[src/rtl/cronometro_pkg.sv]
// Shared constants for the stopwatch display path: active-high 7-segment
// patterns ({g,f,e,d,c,b,a}) and the number of display digits.
package cronometro_pkg;

  localparam int NUM_DIGITS = 4;

  localparam logic [6:0] SEG_0     = 7'h3F;
  localparam logic [6:0] SEG_1     = 7'h06;
  localparam logic [6:0] SEG_2     = 7'h5B;
  localparam logic [6:0] SEG_3     = 7'h4F;
  localparam logic [6:0] SEG_4     = 7'h66;
  localparam logic [6:0] SEG_5     = 7'h6D;
  localparam logic [6:0] SEG_6     = 7'h7D;
  localparam logic [6:0] SEG_7     = 7'h07;
  localparam logic [6:0] SEG_8     = 7'h7F;
  localparam logic [6:0] SEG_9     = 7'h6F;
  localparam logic [6:0] SEG_BLANK = 7'h00;

endpackage

[src/rtl/bcd_to_7seg.sv]
// BCD to active-high 7-segment pattern; non-decimal codes 10..15 decode to blank.
module bcd_to_7seg
  import cronometro_pkg::*;
(
  input  logic [3:0] bcd,
  output logic [6:0] seg
);

  // digit lookup
  always_comb begin
    seg = SEG_BLANK;
    case (bcd)
      4'd0:    seg = SEG_0;
      4'd1:    seg = SEG_1;
      4'd2:    seg = SEG_2;
      4'd3:    seg = SEG_3;
      4'd4:    seg = SEG_4;
      4'd5:    seg = SEG_5;
      4'd6:    seg = SEG_6;
      4'd7:    seg = SEG_7;
      4'd8:    seg = SEG_8;
      4'd9:    seg = SEG_9;
      default: seg = SEG_BLANK;
    endcase
  end

endmodule

[src/rtl/display_scan_7seg.sv]
// Four-digit common-anode 7-segment scanner with per-slot blanking and frame-coherent
// digit sampling. Defining LEADING_ZERO_BLANK_EN blanks leading zeros on digits 3..1.
module display_scan_7seg
  import cronometro_pkg::*;
#(
  parameter int SCAN_DIV       = 50000,
  parameter int BLANK_CYCLES   = 500,
  parameter int SEG_ACTIVE_LOW = 1,
  parameter int AN_ACTIVE_LOW  = 1
) (
  input  logic       clock,
  input  logic       reset,
  input  logic [3:0] digito0,
  input  logic [3:0] digito1,
  input  logic [3:0] digito2,
  input  logic [3:0] digito3,
  input  logic [3:0] ponto,
  input  logic       habilita,
  output logic [6:0] segmentos,
  output logic       dp,
  output logic [3:0] anodo
);

  localparam int               CNT_W     = (SCAN_DIV > 1) ? $clog2(SCAN_DIV) : 1;
  localparam logic [CNT_W-1:0] CNT_LAST  = CNT_W'(SCAN_DIV - 1);
  localparam logic [CNT_W-1:0] CNT_BLANK = CNT_W'(BLANK_CYCLES);
  localparam logic [3:0]       AN_OFF    = (AN_ACTIVE_LOW != 0) ? 4'hF : 4'h0;
  localparam logic [6:0]       SEG_OFF   = (SEG_ACTIVE_LOW != 0) ? 7'h7F : 7'h00;
  localparam logic             DP_OFF    = (SEG_ACTIVE_LOW != 0) ? 1'b1 : 1'b0;

  logic [CNT_W-1:0] cnt_r;
  logic [1:0]       idx_r;
  logic [3:0]       shadow_r [NUM_DIGITS];
  logic [3:0]       ponto_r;
  logic             tick_s;
  logic             frame_end_s;
  logic [3:0]       lz_blank_s;
  logic [3:0]       digit_s;
  logic [6:0]       pattern_s;
  logic [3:0]       an_log_s;
  logic [3:0]       an_s;
  logic [6:0]       seg_s;
  logic             dp_s;
  logic [3:0]       anodo_r;
  logic [6:0]       seg_r;
  logic             dp_r;

  assign tick_s      = (cnt_r == CNT_LAST);
  assign frame_end_s = tick_s && (idx_r == 2'd3);

  // prescaler, slot index and frame-boundary shadow capture
  always_ff @(posedge clock) begin
    if (reset) begin
      cnt_r       <= '0;
      idx_r       <= 2'd0;
      shadow_r[0] <= 4'd0;
      shadow_r[1] <= 4'd0;
      shadow_r[2] <= 4'd0;
      shadow_r[3] <= 4'd0;
      ponto_r     <= 4'd0;
    end else begin
      cnt_r <= tick_s ? '0 : cnt_r + CNT_W'(1);
      if (tick_s) begin
        idx_r <= idx_r + 2'd1;
      end
      if (frame_end_s) begin
        shadow_r[0] <= digito0;
        shadow_r[1] <= digito1;
        shadow_r[2] <= digito2;
        shadow_r[3] <= digito3;
        ponto_r     <= ponto;
      end
    end
  end

`ifdef LEADING_ZERO_BLANK_EN
  // a zero digit is blanked only while every digit to its left is also zero
  always_comb begin
    lz_blank_s    = 4'b0000;
    lz_blank_s[3] = (shadow_r[3] == 4'd0);
    lz_blank_s[2] = lz_blank_s[3] && (shadow_r[2] == 4'd0);
    lz_blank_s[1] = lz_blank_s[2] && (shadow_r[1] == 4'd0);
  end
`else
  assign lz_blank_s = 4'b0000;
`endif

  // code 15 is a non-decimal code, so the decoder renders it blank
  assign digit_s = lz_blank_s[idx_r] ? 4'd15 : shadow_r[idx_r];

  bcd_to_7seg u_dec (
    .bcd (digit_s),
    .seg (pattern_s)
  );

  // lit-anode selection and output polarity
  always_comb begin
    an_log_s = 4'b0000;
    if (habilita && (cnt_r >= CNT_BLANK)) begin
      an_log_s[idx_r] = 1'b1;
    end else begin
      an_log_s = 4'b0000;
    end
    if (AN_ACTIVE_LOW != 0) begin
      an_s = ~an_log_s;
    end else begin
      an_s = an_log_s;
    end
    if (SEG_ACTIVE_LOW != 0) begin
      seg_s = ~pattern_s;
      dp_s  = ~ponto_r[idx_r];
    end else begin
      seg_s = pattern_s;
      dp_s  = ponto_r[idx_r];
    end
  end

  // output registers
  always_ff @(posedge clock) begin
    if (reset) begin
      anodo_r <= AN_OFF;
      seg_r   <= SEG_OFF;
      dp_r    <= DP_OFF;
    end else begin
      anodo_r <= an_s;
      seg_r   <= seg_s;
      dp_r    <= dp_s;
    end
  end

  assign anodo     = anodo_r;
  assign segmentos = seg_r;
  assign dp        = dp_r;

endmodule

[config.mk]
export PLATFORM = asap7
export DESIGN_NAME = display_scan_7seg
export DESIGN_NICKNAME = d
export VERILOG_FILES = /design/src/rtl/cronometro_pkg.sv /design/src/rtl/bcd_to_7seg.sv /design/src/rtl/display_scan_7seg.sv
export SDC_FILE = /design/constraint.sdc
export NUM_CORES = 1
export LEC_CHECK = 0
export BUFFER_PORTS_ARGS = -buffer_cell BUFx2_ASAP7_75t_R
export CAP_MARGIN = 30
export CORE_ASPECT_RATIO = 1.4
export CORE_MARGIN = 1
export CORE_UTILIZATION = 56
export CORNER = TC
export DETAILED_ROUTE_END_ITERATION = 10
export PLACE_DENSITY = 0.79
export SLEW_MARGIN = 10
export SYNTH_ARGS = -nofsm -noshare
export SYNTH_HDL_FRONTEND = slang
export SYNTH_HIERARCHICAL = 1
export SYNTH_MINIMUM_KEEP_SIZE = 0
export SYNTH_SLANG_ARGS = --single-unit
[constraint.sdc]
# times in ps, capacitances in fF
create_clock -name clock -period 860 [get_ports clock]
set_input_delay 43 -clock clock [delete_from_list [all_inputs] [get_ports clock]]
set_output_delay 43 -clock clock [all_outputs]
set_load 1 [all_outputs]
## After elaboration in Yosys (flattened, before gate mapping)

Memories as Yosys holds them, arrays and structs flattened. A register that Yosys moved wholly into a read port is not among the register bits.
Cells that the tools add are included.

- Register bits: 34
- Output and inout port bits: 12
- Memory bits (read-only): 112
- Bits in latches: 0
- Input bits: 23
- RAM bits: 16
- Memories: 2

Memory list:

| memory | words | width | rd ports | clocked after memory_dff | wr ports | RTL line | text |
|---|---|---|---|---|---|---|---|
| (no name shown) | 16 | 7 | 1 | 0 | 0 | bcd_to_7seg.sv:12 | `case (bcd)` |
| shadow_r | 4 | 4 | 1 | 1 | 4 | display_scan_7seg.sv:33 | `logic [3:0] shadow_r [NUM_DIGITS];` |

- Shifts and indexed selects: 0
- Equality and inequality tests: 2
- Reductions and logical operators: 4
- Divide/modulo/power cells: 0
- Multipliers: 0
- Bitwise logic cells: 7
- $add $sub $neg: 2
- Order comparisons: 3
- Multiplexer cells: 19

Operators by type and width:

| cell | number |
|---|---|
| $mux 4 | 6 |
| $add 16x1->16 const B | 1 |
| $eq 16x16->1 const B | 1 |
| $ge 16x9->1 const B | 1 |
| $mux 1 | 8 |
| $not 7->7 | 1 |
| $bmux 1 s2 | 2 |
| $mux 2 | 2 |
| $not 4->4 | 1 |
| $or 1x1->1 | 4 |
| $logic_and 1x1->1 | 3 |
| $lt 2x3->1 const B | 1 |
| $add 2x1->2 const B | 1 |
| $demux 1 s2 | 1 |
| $eq 2x2->1 const B | 1 |
| $ge 2x1->1 const B | 1 |
| $reduce_or 2->1 | 1 |
| $not 1->1 | 1 |

## Logic depth before layout (Yosys ltp)

Gate-level depths: netlist of the first run.

- Depth in word-level cells: 6
- Depth in mapped cells: 10
- Mapped depth without buffers: 7

## By module

The synthesis of the first run kept the hierarchy.

Modules (own cells, without submodules):

| module | cells each | times used | area an instance (µm²) | sequential area each (µm²) |
|---|---|---|---|---|
| display_scan_7seg | 242 | 1 | 34.263 | 15.163 |
| bcd_to_7seg | 25 | 1 | 2.377 | 0.000 |

## Least setup slack after synthesis of the first run

OpenSTA, ideal clock, no wires.

- Kind: register -> register
- From: register with a tool-made name
- To: register seg_r[5] (netlist: segmentos[5])
- Arrival: 271.8 ps
- Buffers on the path: 3
- Clock period less this slack: 292.9 ps
- Path slack: 567.1 ps
- Library setup time: 21.1 ps
- Cell stages (with the launch flop): 9
- Required time: 838.9 ps
- Path through: DFFHQNx1 > BUFx2 > BUFx2 > OA211x2 > AO21x1 > BUFx3 > OR3x1 > OA211x2 > NAND2x1

RTL lines:

| what | RTL line | text |
|---|---|---|
| end signal: assignment | display_scan_7seg.sv:126 | `seg_r <= seg_s;` |
| end: declaration | display_scan_7seg.sv:45 | `logic [6:0] seg_r;` |

==> results of run 1 <==
==> cell families (layout without fill, tap and decap cells) <==
kind of cell,count (synthesis),count (layout),synth area share (%)
AND/OR/NAND/NOR,100,100,25.23
AO/OA/AOI/OAI,58,58,22.36
buffers and inverters,51,75,8.396
XOR/XNOR,6,6,2.626
flip-flops,52,52,41.38
==> worst max-delay path: cells and delay by family, from the launching register on <==
family           cells  cell delay [ps]
flip-flops           1               85
AND/OR/NAND/NOR      2              187
AO/OA/AOI/OAI        1               31
==> synth_stat cells (all sizes together) <==
| library cell | number |
|---|---|
| AND2 | 9 |
| AND3 | 15 |
| AND4 | 1 |
| AND5 | 1 |
| AO21 | 12 |
| AO31 | 1 |
| AOI21 | 1 |
| AOI221 | 20 |
| BUF | 18 |
| DFFHQN | 52 |
| INV | 33 |
| NAND2 | 20 |
| NAND3 | 1 |
| NOR2 | 27 |
| NOR3 | 1 |
| OA21 | 6 |
| OA211 | 10 |
| OAI21 | 8 |
| OR2 | 4 |
| OR3 | 11 |
| OR4 | 9 |
| OR5 | 1 |
| XNOR2 | 2 |
| XOR2 | 4 |
==> state kept, by name (all words and copies together), names as in the netlist, named ones only <==
signal     flops
anodo          4
cnt_r         16
dp             1
idx_r          2
ponto_r        4
segmentos      7
shadow_r      16
==> power groups by stage <==
stage,Combinational (mW),Clock (mW),Sequential (mW)
after detailed placement,0.00524,0,0.0753
final,0.00517,0.0346,0.0721
after floorplan,0.00297,0,0.0751
after CTS,0.00525,0.0351,0.0721
after global routing,0.00548,0.0371,0.0721
after global placement,0.00518,0,0.0753
==> metrics by stage <==
stage	hold WS (ps)	setup slack, ps	area, sq um
4_1_cts	4.888	534.5	40.24
3_5_place_dp	60.62	542.5	39.53
3_3_place_gp	61.39	545.9	39.53
5_1_grt	3.070	518.8	40.24
6_report	5.210	535.5	40.24
2_1_floorplan	56.00	567.1	36.64
==> metal layers <==
layer | GRT usage [%] | share of wire (%) | wire (microns)
M2 | 13.59 | 37 | 203
M3 | 15.43 | 53 | 289
M4 | 2.597 | 6.9 | 38
M5 | 1.974 | 3.3 | 18
M6 | 0 | 0 | 0
M7 | 0 | 0 | 0
==> cell type report <==
cell class                      count  share of cell area, %
Tap cell                           70                  5.072
Timing Repair Buffer               34                  6.159
Multi-Input combinational cell    164                  45.72
Sequential cell                    52                  37.68
Inverter                           33                  3.587
Clock inverter                      1                 0.1812
Clock buffer                        7                  1.594
==> final timing paths <==
path / startpoint / to / depth (start not counted) / slack, ps
worst max-delay path: idx_r[0] / shadow_r[1][2] / 3 / 536
worst min register to register: shadow_r[3][3] / shadow_r[3][3] / 1 / 60
worst min-delay path: digito2[1] / shadow_r[2][1] / 3 / 5
worst max register to register: idx_r[0] / shadow_r[1][2] / 3 / 536
==> results.py, run 1 <==
metrics = {
    "critical_path": {
        "crit_path_cell_trace": "OR2x2, OR3x1, AOI221x1",
        "timing.critical_path.fanout_max": 22,
        "worst_setup_sp_type": "flip-flop",
        "path_class": "flip-flop to flip-flop",
        "critical_path.endpoint_type": "flip-flop",
        "crit_slowest_cell": "OR3x1_ASAP7_75t_R",
        "crit_required_ps": 902,
        "worst-endpoint-arrival_ps": 366,
        "slowest_cell_delay_on_critical_path_ps": 110,
    },
    "route": {
        "drtAntennaViolNets": 0,
        "postRouteWirelength_microns": 548,
        "drc_errors": 0,
        "dr.first_iter.drc_count": 35,
        "vias_per_cell": 6.321,
        "detailedRoute.firstPassIterationCount": 4,
        "route.detailed.wl_per_inst_microns": 1.518,
        "vias": 2282,
    },
    "global_route": {
        "grt_max_degree": 23,
        "global_route.overflow_total": 0,
        "grtUsageTotal_pct": 6.950,
        "vias_in_the_first_global_route": 2312,
        "grt_first_pass_wirelength_microns": 947,
    },
    "cells_and_area": {
        "p_r_area_growth_vs_syn_pct": 9.828,
        "finished_layout_cells": 361,
        "multi_input_area_sq_um": 18.40,
        "mostFrequentLayoutCell": "DFFHQNx1_ASAP7_75t_R",
        "final.fill_count": 351,
        "ff_latch_area_sq_um": 15.16,
        "n_diodes": 0,
        "final_util_pct": 62.59,
        "layout_common_cells": "DFFHQNx1_ASAP7_75t_R (52), BUFx2_ASAP7_75t_R (40), INVx1_ASAP7_75t_R (33)",
        "drive_above_1_share_pct": 28.18,
        "nNetsFinal": 313,
    },
    "clock_tree": {
        "cts.repair.resized": 0,
        "number_of_sinks_on_the_clock_net": 52,
        "cts.path.max_buffers": 2,
        "cts.repair_timing.setup_buffer_count": 0,
        "cts-root-buf": "BUFx2_ASAP7_75t_R",
        "worst_skew_pair_latency_ps": 58,
        "cts_max_level": 2,
        "cts_made_buffers": 5,
        "clock_tree_from_tritoncts": "done",
        "postCtsHoldBufs": 0,
        "clk_transition_reported_paths_ps": 46,
    },
    "pwr": {
        "totalPowerFinal_uw": 111.8,
        "internal_power_uw": 86.33,
        "clockPowerShare_pct": 30.9,
        "switching_share_pct": 22.78,
        "p_sw_uw": 25.48,
        "peakVddDrop_mv": 0.7801,
        "power.leakage_nw": 34.40,
        "cellPowerDensity_mw_per_mm2": 2779,
        "share_seq_of_total_power_pct": 64.4,
        "comb_power_share_pct": 4.6,
    },
    "yosys": {
        "synth_top_cell_by_area": "DFFHQNx1_ASAP7_75t_R",
        "synth_largest_type_area_fraction_pct": 41.38,
        "number_of_library_cell_types_mapped_by_synthesis": 29,
        "synth.yosys.seq_area_share_pct": 41.38,
        "post_synth_instance_area_sq_um": 36.64,
        "synth_warnings": 33,
        "post_synth_inst_count": 267,
        "syn_avg_cell_area_sq_um": 0.1372,
        "synth.top_cells.by_area": "DFFHQNx1_ASAP7_75t_R (41%), AOI221x1_ASAP7_75t_R (11%), NOR2x1_ASAP7_75t_R (6.4%)",
        "synth_seq_cells": 52,
        "mappedNetlistNets": 290,
    },
    "die": {
        "die-height_microns": 11.57,
        "chipWidth_microns": 8.836,
        "placement_rows": 35,
        "initial_standard_cell_utilization_of_the_core_pct": 56.98,
        "floorplan.die_area_sq_um": 102.2,
        "floorplan.core_area_sq_um": 64.30,
        "ioPinCount": 35,
    },
    "place": {
        "place.detailed.instances": 353,
        "dp_hpwl_microns": 396.1,
        "portBuffers": 34,
        "place_congestion": 0.5364,
    },
    "sta": {
        "slew-limit-headroom_pct": 42.56,
        "final_tns_setup_ps": 0,
        "slew_viol_final": 0,
        "timing_worst_slew_pin_value_ps": 183.8,
        "hold_violations": 0,
        "final-setup-viol-count": 0,
        "min_period_ps": 324.5,
        "final.setup_skew_ps": 5.593,
        "finalCritPeriodShare_pct": 37.73,
        "fmax_mhz": 3082,
        "grt_setup_unrepaired": "false",
    },
    "run": {
        "max_cap_viols": 0,
    },
    "run_status": {
        "outcome": "finished clean",
    },
    "worst_hold_path": {
        "holdCritPathClass": "input pin to flip-flop",
    },
}
(Power assumes the default switching activity.)
==> run 2: changes to the inputs <==
--- a/config.mk
+++ b/config.mk
@@ -5,14 +5,15 @@
 export SDC_FILE = /design/constraint.sdc
 export NUM_CORES = 1
 export LEC_CHECK = 0
+export ABC_AREA = 1
 export BUFFER_PORTS_ARGS = -buffer_cell BUFx2_ASAP7_75t_R
 export CAP_MARGIN = 30
 export CORE_ASPECT_RATIO = 1.4
 export CORE_MARGIN = 1
-export CORE_UTILIZATION = 56
+export CORE_UTILIZATION = 53
 export CORNER = TC
 export DETAILED_ROUTE_END_ITERATION = 10
-export PLACE_DENSITY = 0.79
+export PLACE_DENSITY = 0.78
 export SLEW_MARGIN = 10
 export SYNTH_ARGS = -nofsm -noshare
 export SYNTH_HDL_FRONTEND = slang
==> constraint.sdc (replaced) <==
# times in ps, capacitances in fF
create_clock -name clock -period 280 [get_ports clock]
set_input_delay 14 -clock clock [delete_from_list [all_inputs] [get_ports clock]]
set_output_delay 14 -clock clock [all_outputs]
set_load 1 [all_outputs]
==> results.py, run 2 <==
metrics = {
    "critical_path": {
        "timing.critical_path.fanout_max": 8,
        "crit_slowest_cell": "DFFHQNx1_ASAP7_75t_R",
        "worst-endpoint-arrival_ps": 315,
        "critPathMostFrequentCell": "AO21x1_ASAP7_75t_R",
        "slowest_cell_delay_on_critical_path_ps": 65,
        "crit_required_ps": 324,
        "crit_path_cell_trace": "BUFx3, AO21x1, AO21x1, NAND2x2, INVx1, AO21x1, OA21x2, NAND2x1",
        "critical_path.endpoint_type": "flip-flop",
        "path_class": "flip-flop to flip-flop",
        "worst_setup_sp_type": "flip-flop",
    },
    "die": {
        "floorplan.die_area_sq_um": 119.5,
        "placement_rows": 38,
        "ioPinCount": 35,
        "die-height_microns": 12.54,
        "chipWidth_microns": 9.529,
        "initial_standard_cell_utilization_of_the_core_pct": 55.01,
        "floorplan.core_area_sq_um": 76.46,
    },
    "worst_hold_path": {
        "hp-start": "ponto[2]",
        "holdCritPathClass": "input pin to flip-flop",
    },
    "yosys": {
        "synth.top_cells.by_area": "DFFHQNx1_ASAP7_75t_R (36%), NAND3x2_ASAP7_75t_R (15%), OAI21x1_ASAP7_75t_R (7.5%)",
        "synth.most_common_cell": "DFFHQNx1_ASAP7_75t_R",
        "synth.cells.most_frequent": "DFFHQNx1_ASAP7_75t_R (52), INVx1_ASAP7_75t_R (41), NAND2x1_ASAP7_75t_R (32)",
        "synth_seq_cells": 52,
        "post_synth_instance_area_sq_um": 42.06,
        "synth_warnings": 33,
        "ys_async_sr_fraction_pct": 0,
        "synth_top_cell_by_area": "DFFHQNx1_ASAP7_75t_R",
        "mappedNetlistNets": 310,
        "post_synth_inst_count": 287,
        "synth_largest_type_area_fraction_pct": 36.05,
        "number_of_library_cell_types_mapped_by_synthesis": 29,
        "synth-main-ff-cell": "DFFHQNx1_ASAP7_75t_R",
        "syn_avg_cell_area_sq_um": 0.1466,
        "synth.yosys.seq_area_share_pct": 36.05,
    },
    "global_route": {
        "grt_max_degree": 18,
        "grtUsageTotal_pct": 7.056,
        "vias_in_the_first_global_route": 2573,
        "grt_first_pass_wirelength_microns": 1090,
        "global_route.overflow_total": 0,
    },
    "cells_and_area": {
        "p_r_area_growth_vs_syn_pct": 20.69,
        "n_diodes": 0,
        "finished_layout_cells": 452,
        "nNetsFinal": 398,
        "final.fill_count": 389,
        "multi_input_area_sq_um": 23.40,
        "layout_common_cells": "BUFx2_ASAP7_75t_R (84), DFFHQNx1_ASAP7_75t_R (52), INVx1_ASAP7_75t_R (40)",
        "mostFrequentLayoutCell": "BUFx2_ASAP7_75t_R",
        "ff_latch_area_sq_um": 15.16,
        "drive_above_1_share_pct": 42.29,
    },
    "route": {
        "drc_errors": 0,
        "detailedRoute.firstPassIterationCount": 4,
        "vias_per_cell": 5.425,
        "vias": 2452,
        "drtAntennaViolNets": 0,
        "postRouteWirelength_microns": 619,
        "route.detailed.wl_per_inst_microns": 1.369,
        "dr.first_iter.drc_count": 28,
    },
    "pwr": {
        "totalPowerFinal_uw": 375.9,
        "clockPowerShare_pct": 32.7,
        "p_sw_uw": 85.93,
        "comb_power_share_pct": 8.6,
        "peakVddDrop_mv": 3.013,
        "internal_power_uw": 289.9,
        "power.leakage_nw": 44.67,
        "switching_share_pct": 22.86,
        "cellPowerDensity_mw_per_mm2": 7405,
        "share_seq_of_total_power_pct": 58.7,
    },
    "sta": {
        "min_period_ps": 271.1,
        "slew_viol_final": 0,
        "finalCritPeriodShare_pct": 96.84,
        "final_tns_setup_ps": 0,
        "grt_setup_unrepaired": "false",
        "fmax_mhz": 3688,
        "timing_worst_slew_pin_value_ps": 78.91,
        "hold_violations": 0,
        "slew-limit-headroom_pct": 75.34,
        "final-setup-viol-count": 0,
        "final.setup_skew_ps": 6.985,
    },
    "place": {
        "dp_hpwl_microns": 477.1,
        "place.detailed.instances": 399,
        "place_congestion": 0.5492,
        "portBuffers": 34,
    },
    "clock_tree": {
        "cts_max_level": 2,
        "cts.path.max_buffers": 2,
        "cts.repair_timing.setup_buffer_count": 0,
        "worst_skew_pair_latency_ps": 59,
        "cts-root-buf": "BUFx2_ASAP7_75t_R",
        "clk_transition_reported_paths_ps": 46,
        "cts_made_buffers": 5,
        "number_of_sinks_on_the_clock_net": 52,
        "clock_tree_from_tritoncts": "done",
    },
    "run_status": {
        "outcome": "finished clean",
    },
    "run": {
        "max_cap_viols": 0,
    },
}
[run 2: per-layer routing]
metal	routed length [microns]	GRT usage, %	vias up
M7	0	0	-
M6	0	0	0
M5	26	2.498	0
M4	33	2.024	27
M3	353	16.31	62
M2	206	13.03	1291
M1	-	-	1072
[run 2: worst paths after layout]
kind         slack [ps]        endpoint  cells after the start
min                   9      ponto_r[2]                      5
max reg2reg           9    segmentos[1]                      8
min reg2reg          50  shadow_r[3][0]                      1
max                   9    segmentos[1]                      8
[run 2: critical path: cells and delay by family, from the launching register on]
family / cells / cell delay, ps
buffers and inverters: 2 / 48
AND/OR/NAND/NOR: 2 / 36
AO/OA/AOI/OAI: 4 / 107
flip-flops: 1 / 65
[run 2: cells by family (layout without fill, tap and decap cells)]
| group | count (synthesis) | in the layout | synth area share, % |
|---|---|---|---|
| simple gates | 112 | 112 | 37.54 |
| xor+xnor | 4 | 4 | 1.594 |
| compound gates | 64 | 64 | 16.22 |
| flops | 52 | 52 | 36.05 |
| buf+inv | 55 | 144 | 8.596 |
[run 2: cell type report]
type	instances	area share (%)
clock buffers	8	1.752
inverters	46	4.222
multi-input cells	180	46.09
flip-flops and latches	52	29.87
well taps	76	4.365
repair buffers	90	13.70
[run 2: through the flow]
stage / hold slack [ps] / setup WS [ps] / cell area (sq um) / util, %
finish: 8.640 / 8.856 / 50.77 / 66.40
global route: 5.778 / 1.084 / 50.77 / 66.40
CTS: 0.2503 / 2.983 / 50.64 / 66.23
detailed placement: 39.99 / 9.263 / 46.54 / 60.87
global placement: 40.00 / 13.28 / 46.54 / 60.87
floorplan: 11.33 / 4.748 / 42.14 / -
[run 2: what timing repair did]
item                                    CTS  global route
hold buffers                             44             1
gates resized for setup                   0             1
hold endpoints to repair                 27             2
endpoints found under the setup margin    0             4
[run 2: power groups by stage]
stage / sequential [mW] / combinational [mW] / clock, mW
3_3_place_gp: 0.231 / 0.0218 / 0
4_1_cts: 0.221 / 0.0321 / 0.124
6_report: 0.221 / 0.0324 / 0.123
3_5_place_dp: 0.231 / 0.0220 / 0
2_1_floorplan: 0.231 / 0.0100 / 0
5_1_grt: 0.221 / 0.0341 / 0.130
==> run 3: changes to the inputs <==
--- a/config.mk
+++ b/config.mk
@@ -7,7 +7,7 @@
 export LEC_CHECK = 0
 export ABC_AREA = 1
 export BUFFER_PORTS_ARGS = -buffer_cell BUFx2_ASAP7_75t_R
-export CAP_MARGIN = 30
+export CAP_MARGIN = 20
 export CORE_ASPECT_RATIO = 1.4
 export CORE_MARGIN = 1
 export CORE_UTILIZATION = 53
@@ -17,6 +17,4 @@
 export SLEW_MARGIN = 10
 export SYNTH_ARGS = -nofsm -noshare
 export SYNTH_HDL_FRONTEND = slang
-export SYNTH_HIERARCHICAL = 1
-export SYNTH_MINIMUM_KEEP_SIZE = 0
 export SYNTH_SLANG_ARGS = --single-unit
==> results.py, run 3 <==
metrics = {
    "run_status": {
        "outcome": "finished clean",
    },
    "global_route": {
        "vias_in_the_first_global_route": 2491,
        "grt_max_degree": 22,
        "grtUsageTotal_pct": 7.184,
        "grt_first_pass_wirelength_microns": 1040,
        "global_route.overflow_total": 0,
    },
    "clock_tree": {
        "number_of_sinks_on_the_clock_net": 52,
        "worst_skew_pair_latency_ps": 61,
        "cts-root-buf": "BUFx2_ASAP7_75t_R",
        "clock_tree_from_tritoncts": "done",
        "cts_made_buffers": 5,
        "clk_transition_reported_paths_ps": 52,
        "cts_max_level": 2,
        "cts.path.max_buffers": 2,
        "cts.repair.resized": 0,
    },
    "yosys": {
        "synth_comb_area_leader": "simple AND/OR/NAND/NOR gates",
        "synth-adder-area-share_pct": 0,
        "synth_seq_cells": 52,
        "synth_xor_area_share_pct": 1.667,
        "post_synth_instance_area_sq_um": 38.49,
        "synth-compound-area-share_pct": 17.73,
        "synth_largest_type_area_fraction_pct": 39.39,
        "synth.most_common_cell": "DFFHQNx1_ASAP7_75t_R",
        "synth.yosys.seq_area_share_pct": 39.39,
        "synth.cells.most_frequent": "DFFHQNx1_ASAP7_75t_R (52), OAI21x1_ASAP7_75t_R (41), INVx1_ASAP7_75t_R (35), NOR2x1_ASAP7_75t_R (35), NAND3x1_ASAP7_75t_R (23)",
        "post_synth_inst_count": 279,
        "synth_warnings": 1,
        "synth.top_cells.by_area": "DFFHQNx1_ASAP7_75t_R (39%), OAI21x1_ASAP7_75t_R (12%), NAND3x1_ASAP7_75t_R (9.6%)",
        "syn_avg_cell_area_sq_um": 0.1380,
        "synth_top_cell_by_area": "DFFHQNx1_ASAP7_75t_R",
        "basic_gate_share_of_the_synthesized_area_counting_and_or_nand_and_nor_cells_pct": 32.73,
        "ys_async_sr_fraction_pct": 0,
        "mappedNetlistNets": 302,
        "synth-main-ff-cell": "DFFHQNx1_ASAP7_75t_R",
        "number_of_library_cell_types_mapped_by_synthesis": 27,
    },
    "critical_path": {
        "crit_required_ps": 326,
        "critical_path.endpoint_type": "flip-flop",
        "worst_setup_sp_type": "flip-flop",
        "reg2reg_depth": 8,
        "rr_endpoint": "segmentos[4]",
        "timing.critical_path.fanout_max": 6,
        "r2r_setup_slack_ps": 20,
        "worst-endpoint-arrival_ps": 306,
        "path_class": "flip-flop to flip-flop",
    },
    "route": {
        "route.detailed.wl_per_inst_microns": 1.379,
        "postRouteWirelength_microns": 618,
        "detailedRoute.firstPassIterationCount": 4,
        "vias": 2523,
        "drc_errors": 0,
        "drtAntennaViolNets": 0,
        "vias_per_cell": 5.632,
        "dr.first_iter.drc_count": 14,
    },
    "cells_and_area": {
        "p_r_area_growth_vs_syn_pct": 25.00,
        "drive_above_1_share_pct": 35.83,
        "layout_common_cells": "BUFx2_ASAP7_75t_R (87), DFFHQNx1_ASAP7_75t_R (52), OAI21x1_ASAP7_75t_R (41)",
        "nNetsFinal": 396,
        "mostFrequentLayoutCell": "BUFx2_ASAP7_75t_R",
        "n_diodes": 0,
        "finished_layout_cells": 448,
    },
    "run": {
        "max_cap_viols": 0,
    },
    "place": {
        "place_congestion": 0.5237,
        "portBuffers": 34,
        "dp_hpwl_microns": 444.6,
        "dp_worst_setup_slack_ps": 16.81,
        "place.detailed.instances": 389,
    },
    "die": {
        "chipWidth_microns": 9.202,
        "floorplan.die_area_sq_um": 111.2,
        "initial_standard_cell_utilization_of_the_core_pct": 54.05,
        "placement_rows": 37,
        "floorplan.core_area_sq_um": 71.21,
        "die-height_microns": 12.08,
        "ioPinCount": 35,
    },
    "sta": {
        "slew-limit-headroom_pct": 77.36,
        "finalCritPeriodShare_pct": 92.84,
        "final_tns_setup_ps": 0,
        "grt_setup_unrepaired": "false",
        "hold_violations": 0,
        "worst_slack_ps": 20.04,
        "final.setup_skew_ps": 7.091,
        "fmax_mhz": 3847,
        "min_period_ps": 260.0,
        "timing_worst_slew_pin_value_ps": 72.43,
        "final-setup-viol-count": 0,
        "slew_viol_final": 0,
    },
    "worst_hold_path": {
        "timing.hold.worst_endpoint": "segmentos[2]",
        "hold_crit_depth": 4,
        "holdCritPathClass": "input pin to flip-flop",
        "hp-start": "reset",
    },
    "pwr": {
        "power.leakage_nw": 44.07,
        "totalPowerFinal_uw": 420.3,
        "cellPowerDensity_mw_per_mm2": 8736,
        "peakVddDrop_mv": 3.487,
    },
}
## run 3: changes by cell type after synthesis, sizes merged
cell / change
AND2: +3
AND3: -1
AND4: +1
AO21: -15
INV: -6
NAND2: -15
NAND3: -2
NOR2: +18
NOR3: -2
OA21: -6
OAI21: +14
OAI22: +2
OR4: +1
## run 3: power breakdown
part	total, mW	internal [mW]	switching, mW
combinational	0.0316	0.0175	0.0140
clock	0.168	0.0914	0.0770
sequential	0.220	0.219	0.00174
total	0.420	0.328	0.0928
## run 3: how the worst max path moves through the flow
stage / depth (start not counted) / from / end
after global placement: 7 / cnt_r[0] / flip-flop
final: 8 / flip-flop / segmentos[4]
after global routing: 7 / cnt_r[0] / idx_r[1]
after CTS: 7 / cnt_r[0] / idx_r[1]
after detailed placement: 7 / cnt_r[0] / idx_r[1]
after floorplan: 7 / cnt_r[0] / flip-flop
## run 3: routing by layer
metal / share of wire [%] / routed length [microns] / global-route usage [%] / vias up
M7: 0 / 0 / 0 / -
M6: 0 / 0 / 0 / 0
M5: 3.6 / 22 / 2.614 / 0
M4: 6.6 / 41 / 2.354 / 20
M3: 53 / 325 / 15.75 / 85
M2: 37 / 228 / 14.12 / 1338
M1: - / - / - / 1080
## run 3: cell families after synthesis
logic type / count (synthesis)
compound gates: 59
xor+xnor: 4
buf+inv: 49
flops: 52
simple gates: 115
## run 3: critical path, cell delays in order, from the launching register on
cell                  delay (ps)
DFFHQNx1_ASAP7_75t_R          86
INVx3_ASAP7_75t_R             24
OAI21x1_ASAP7_75t_R           19
NOR2x2_ASAP7_75t_R            18
NOR2x2_ASAP7_75t_R            19
NOR2x2_ASAP7_75t_R            20
INVx2_ASAP7_75t_R             10
AOI21x1_ASAP7_75t_R           28
NAND2x1_ASAP7_75t_R           20
## run 3: metrics by stage
stage / hold WS, ps / cell area [sq um] / util [%]
after detailed placement: 42.91 / 43.01 / 60.40
after floorplan: 23.55 / 38.49 / -
final: 1.998 / 48.11 / 67.57
after global placement: 42.45 / 43.01 / 60.40
after global routing: 0.1378 / 48.11 / 67.57
after CTS: 0.4669 / 47.56 / 66.79
## run 3: final cells by class
| cell class | count | area, sq um |
|---|---|---|
| multi-input combinational | 178 | 20.06 |
| timing repair buffer | 96 | 7.436 |
| clock buffer | 7 | 1.239 |
| fill | 350 | 23.09 |
| sequential | 52 | 15.16 |
| clock inverter | 1 | 0.1021 |
| tap | 74 | 2.158 |
| inverter | 40 | 1.954 |
## run 3: what timing repair did
action / 4_1_cts / 5_1_grt
hold buffers: 44 / 4
setup endpoints to repair: 0 / 2
endpoints found under the hold margin: 33 / 4
setup buffers: 0 / 3
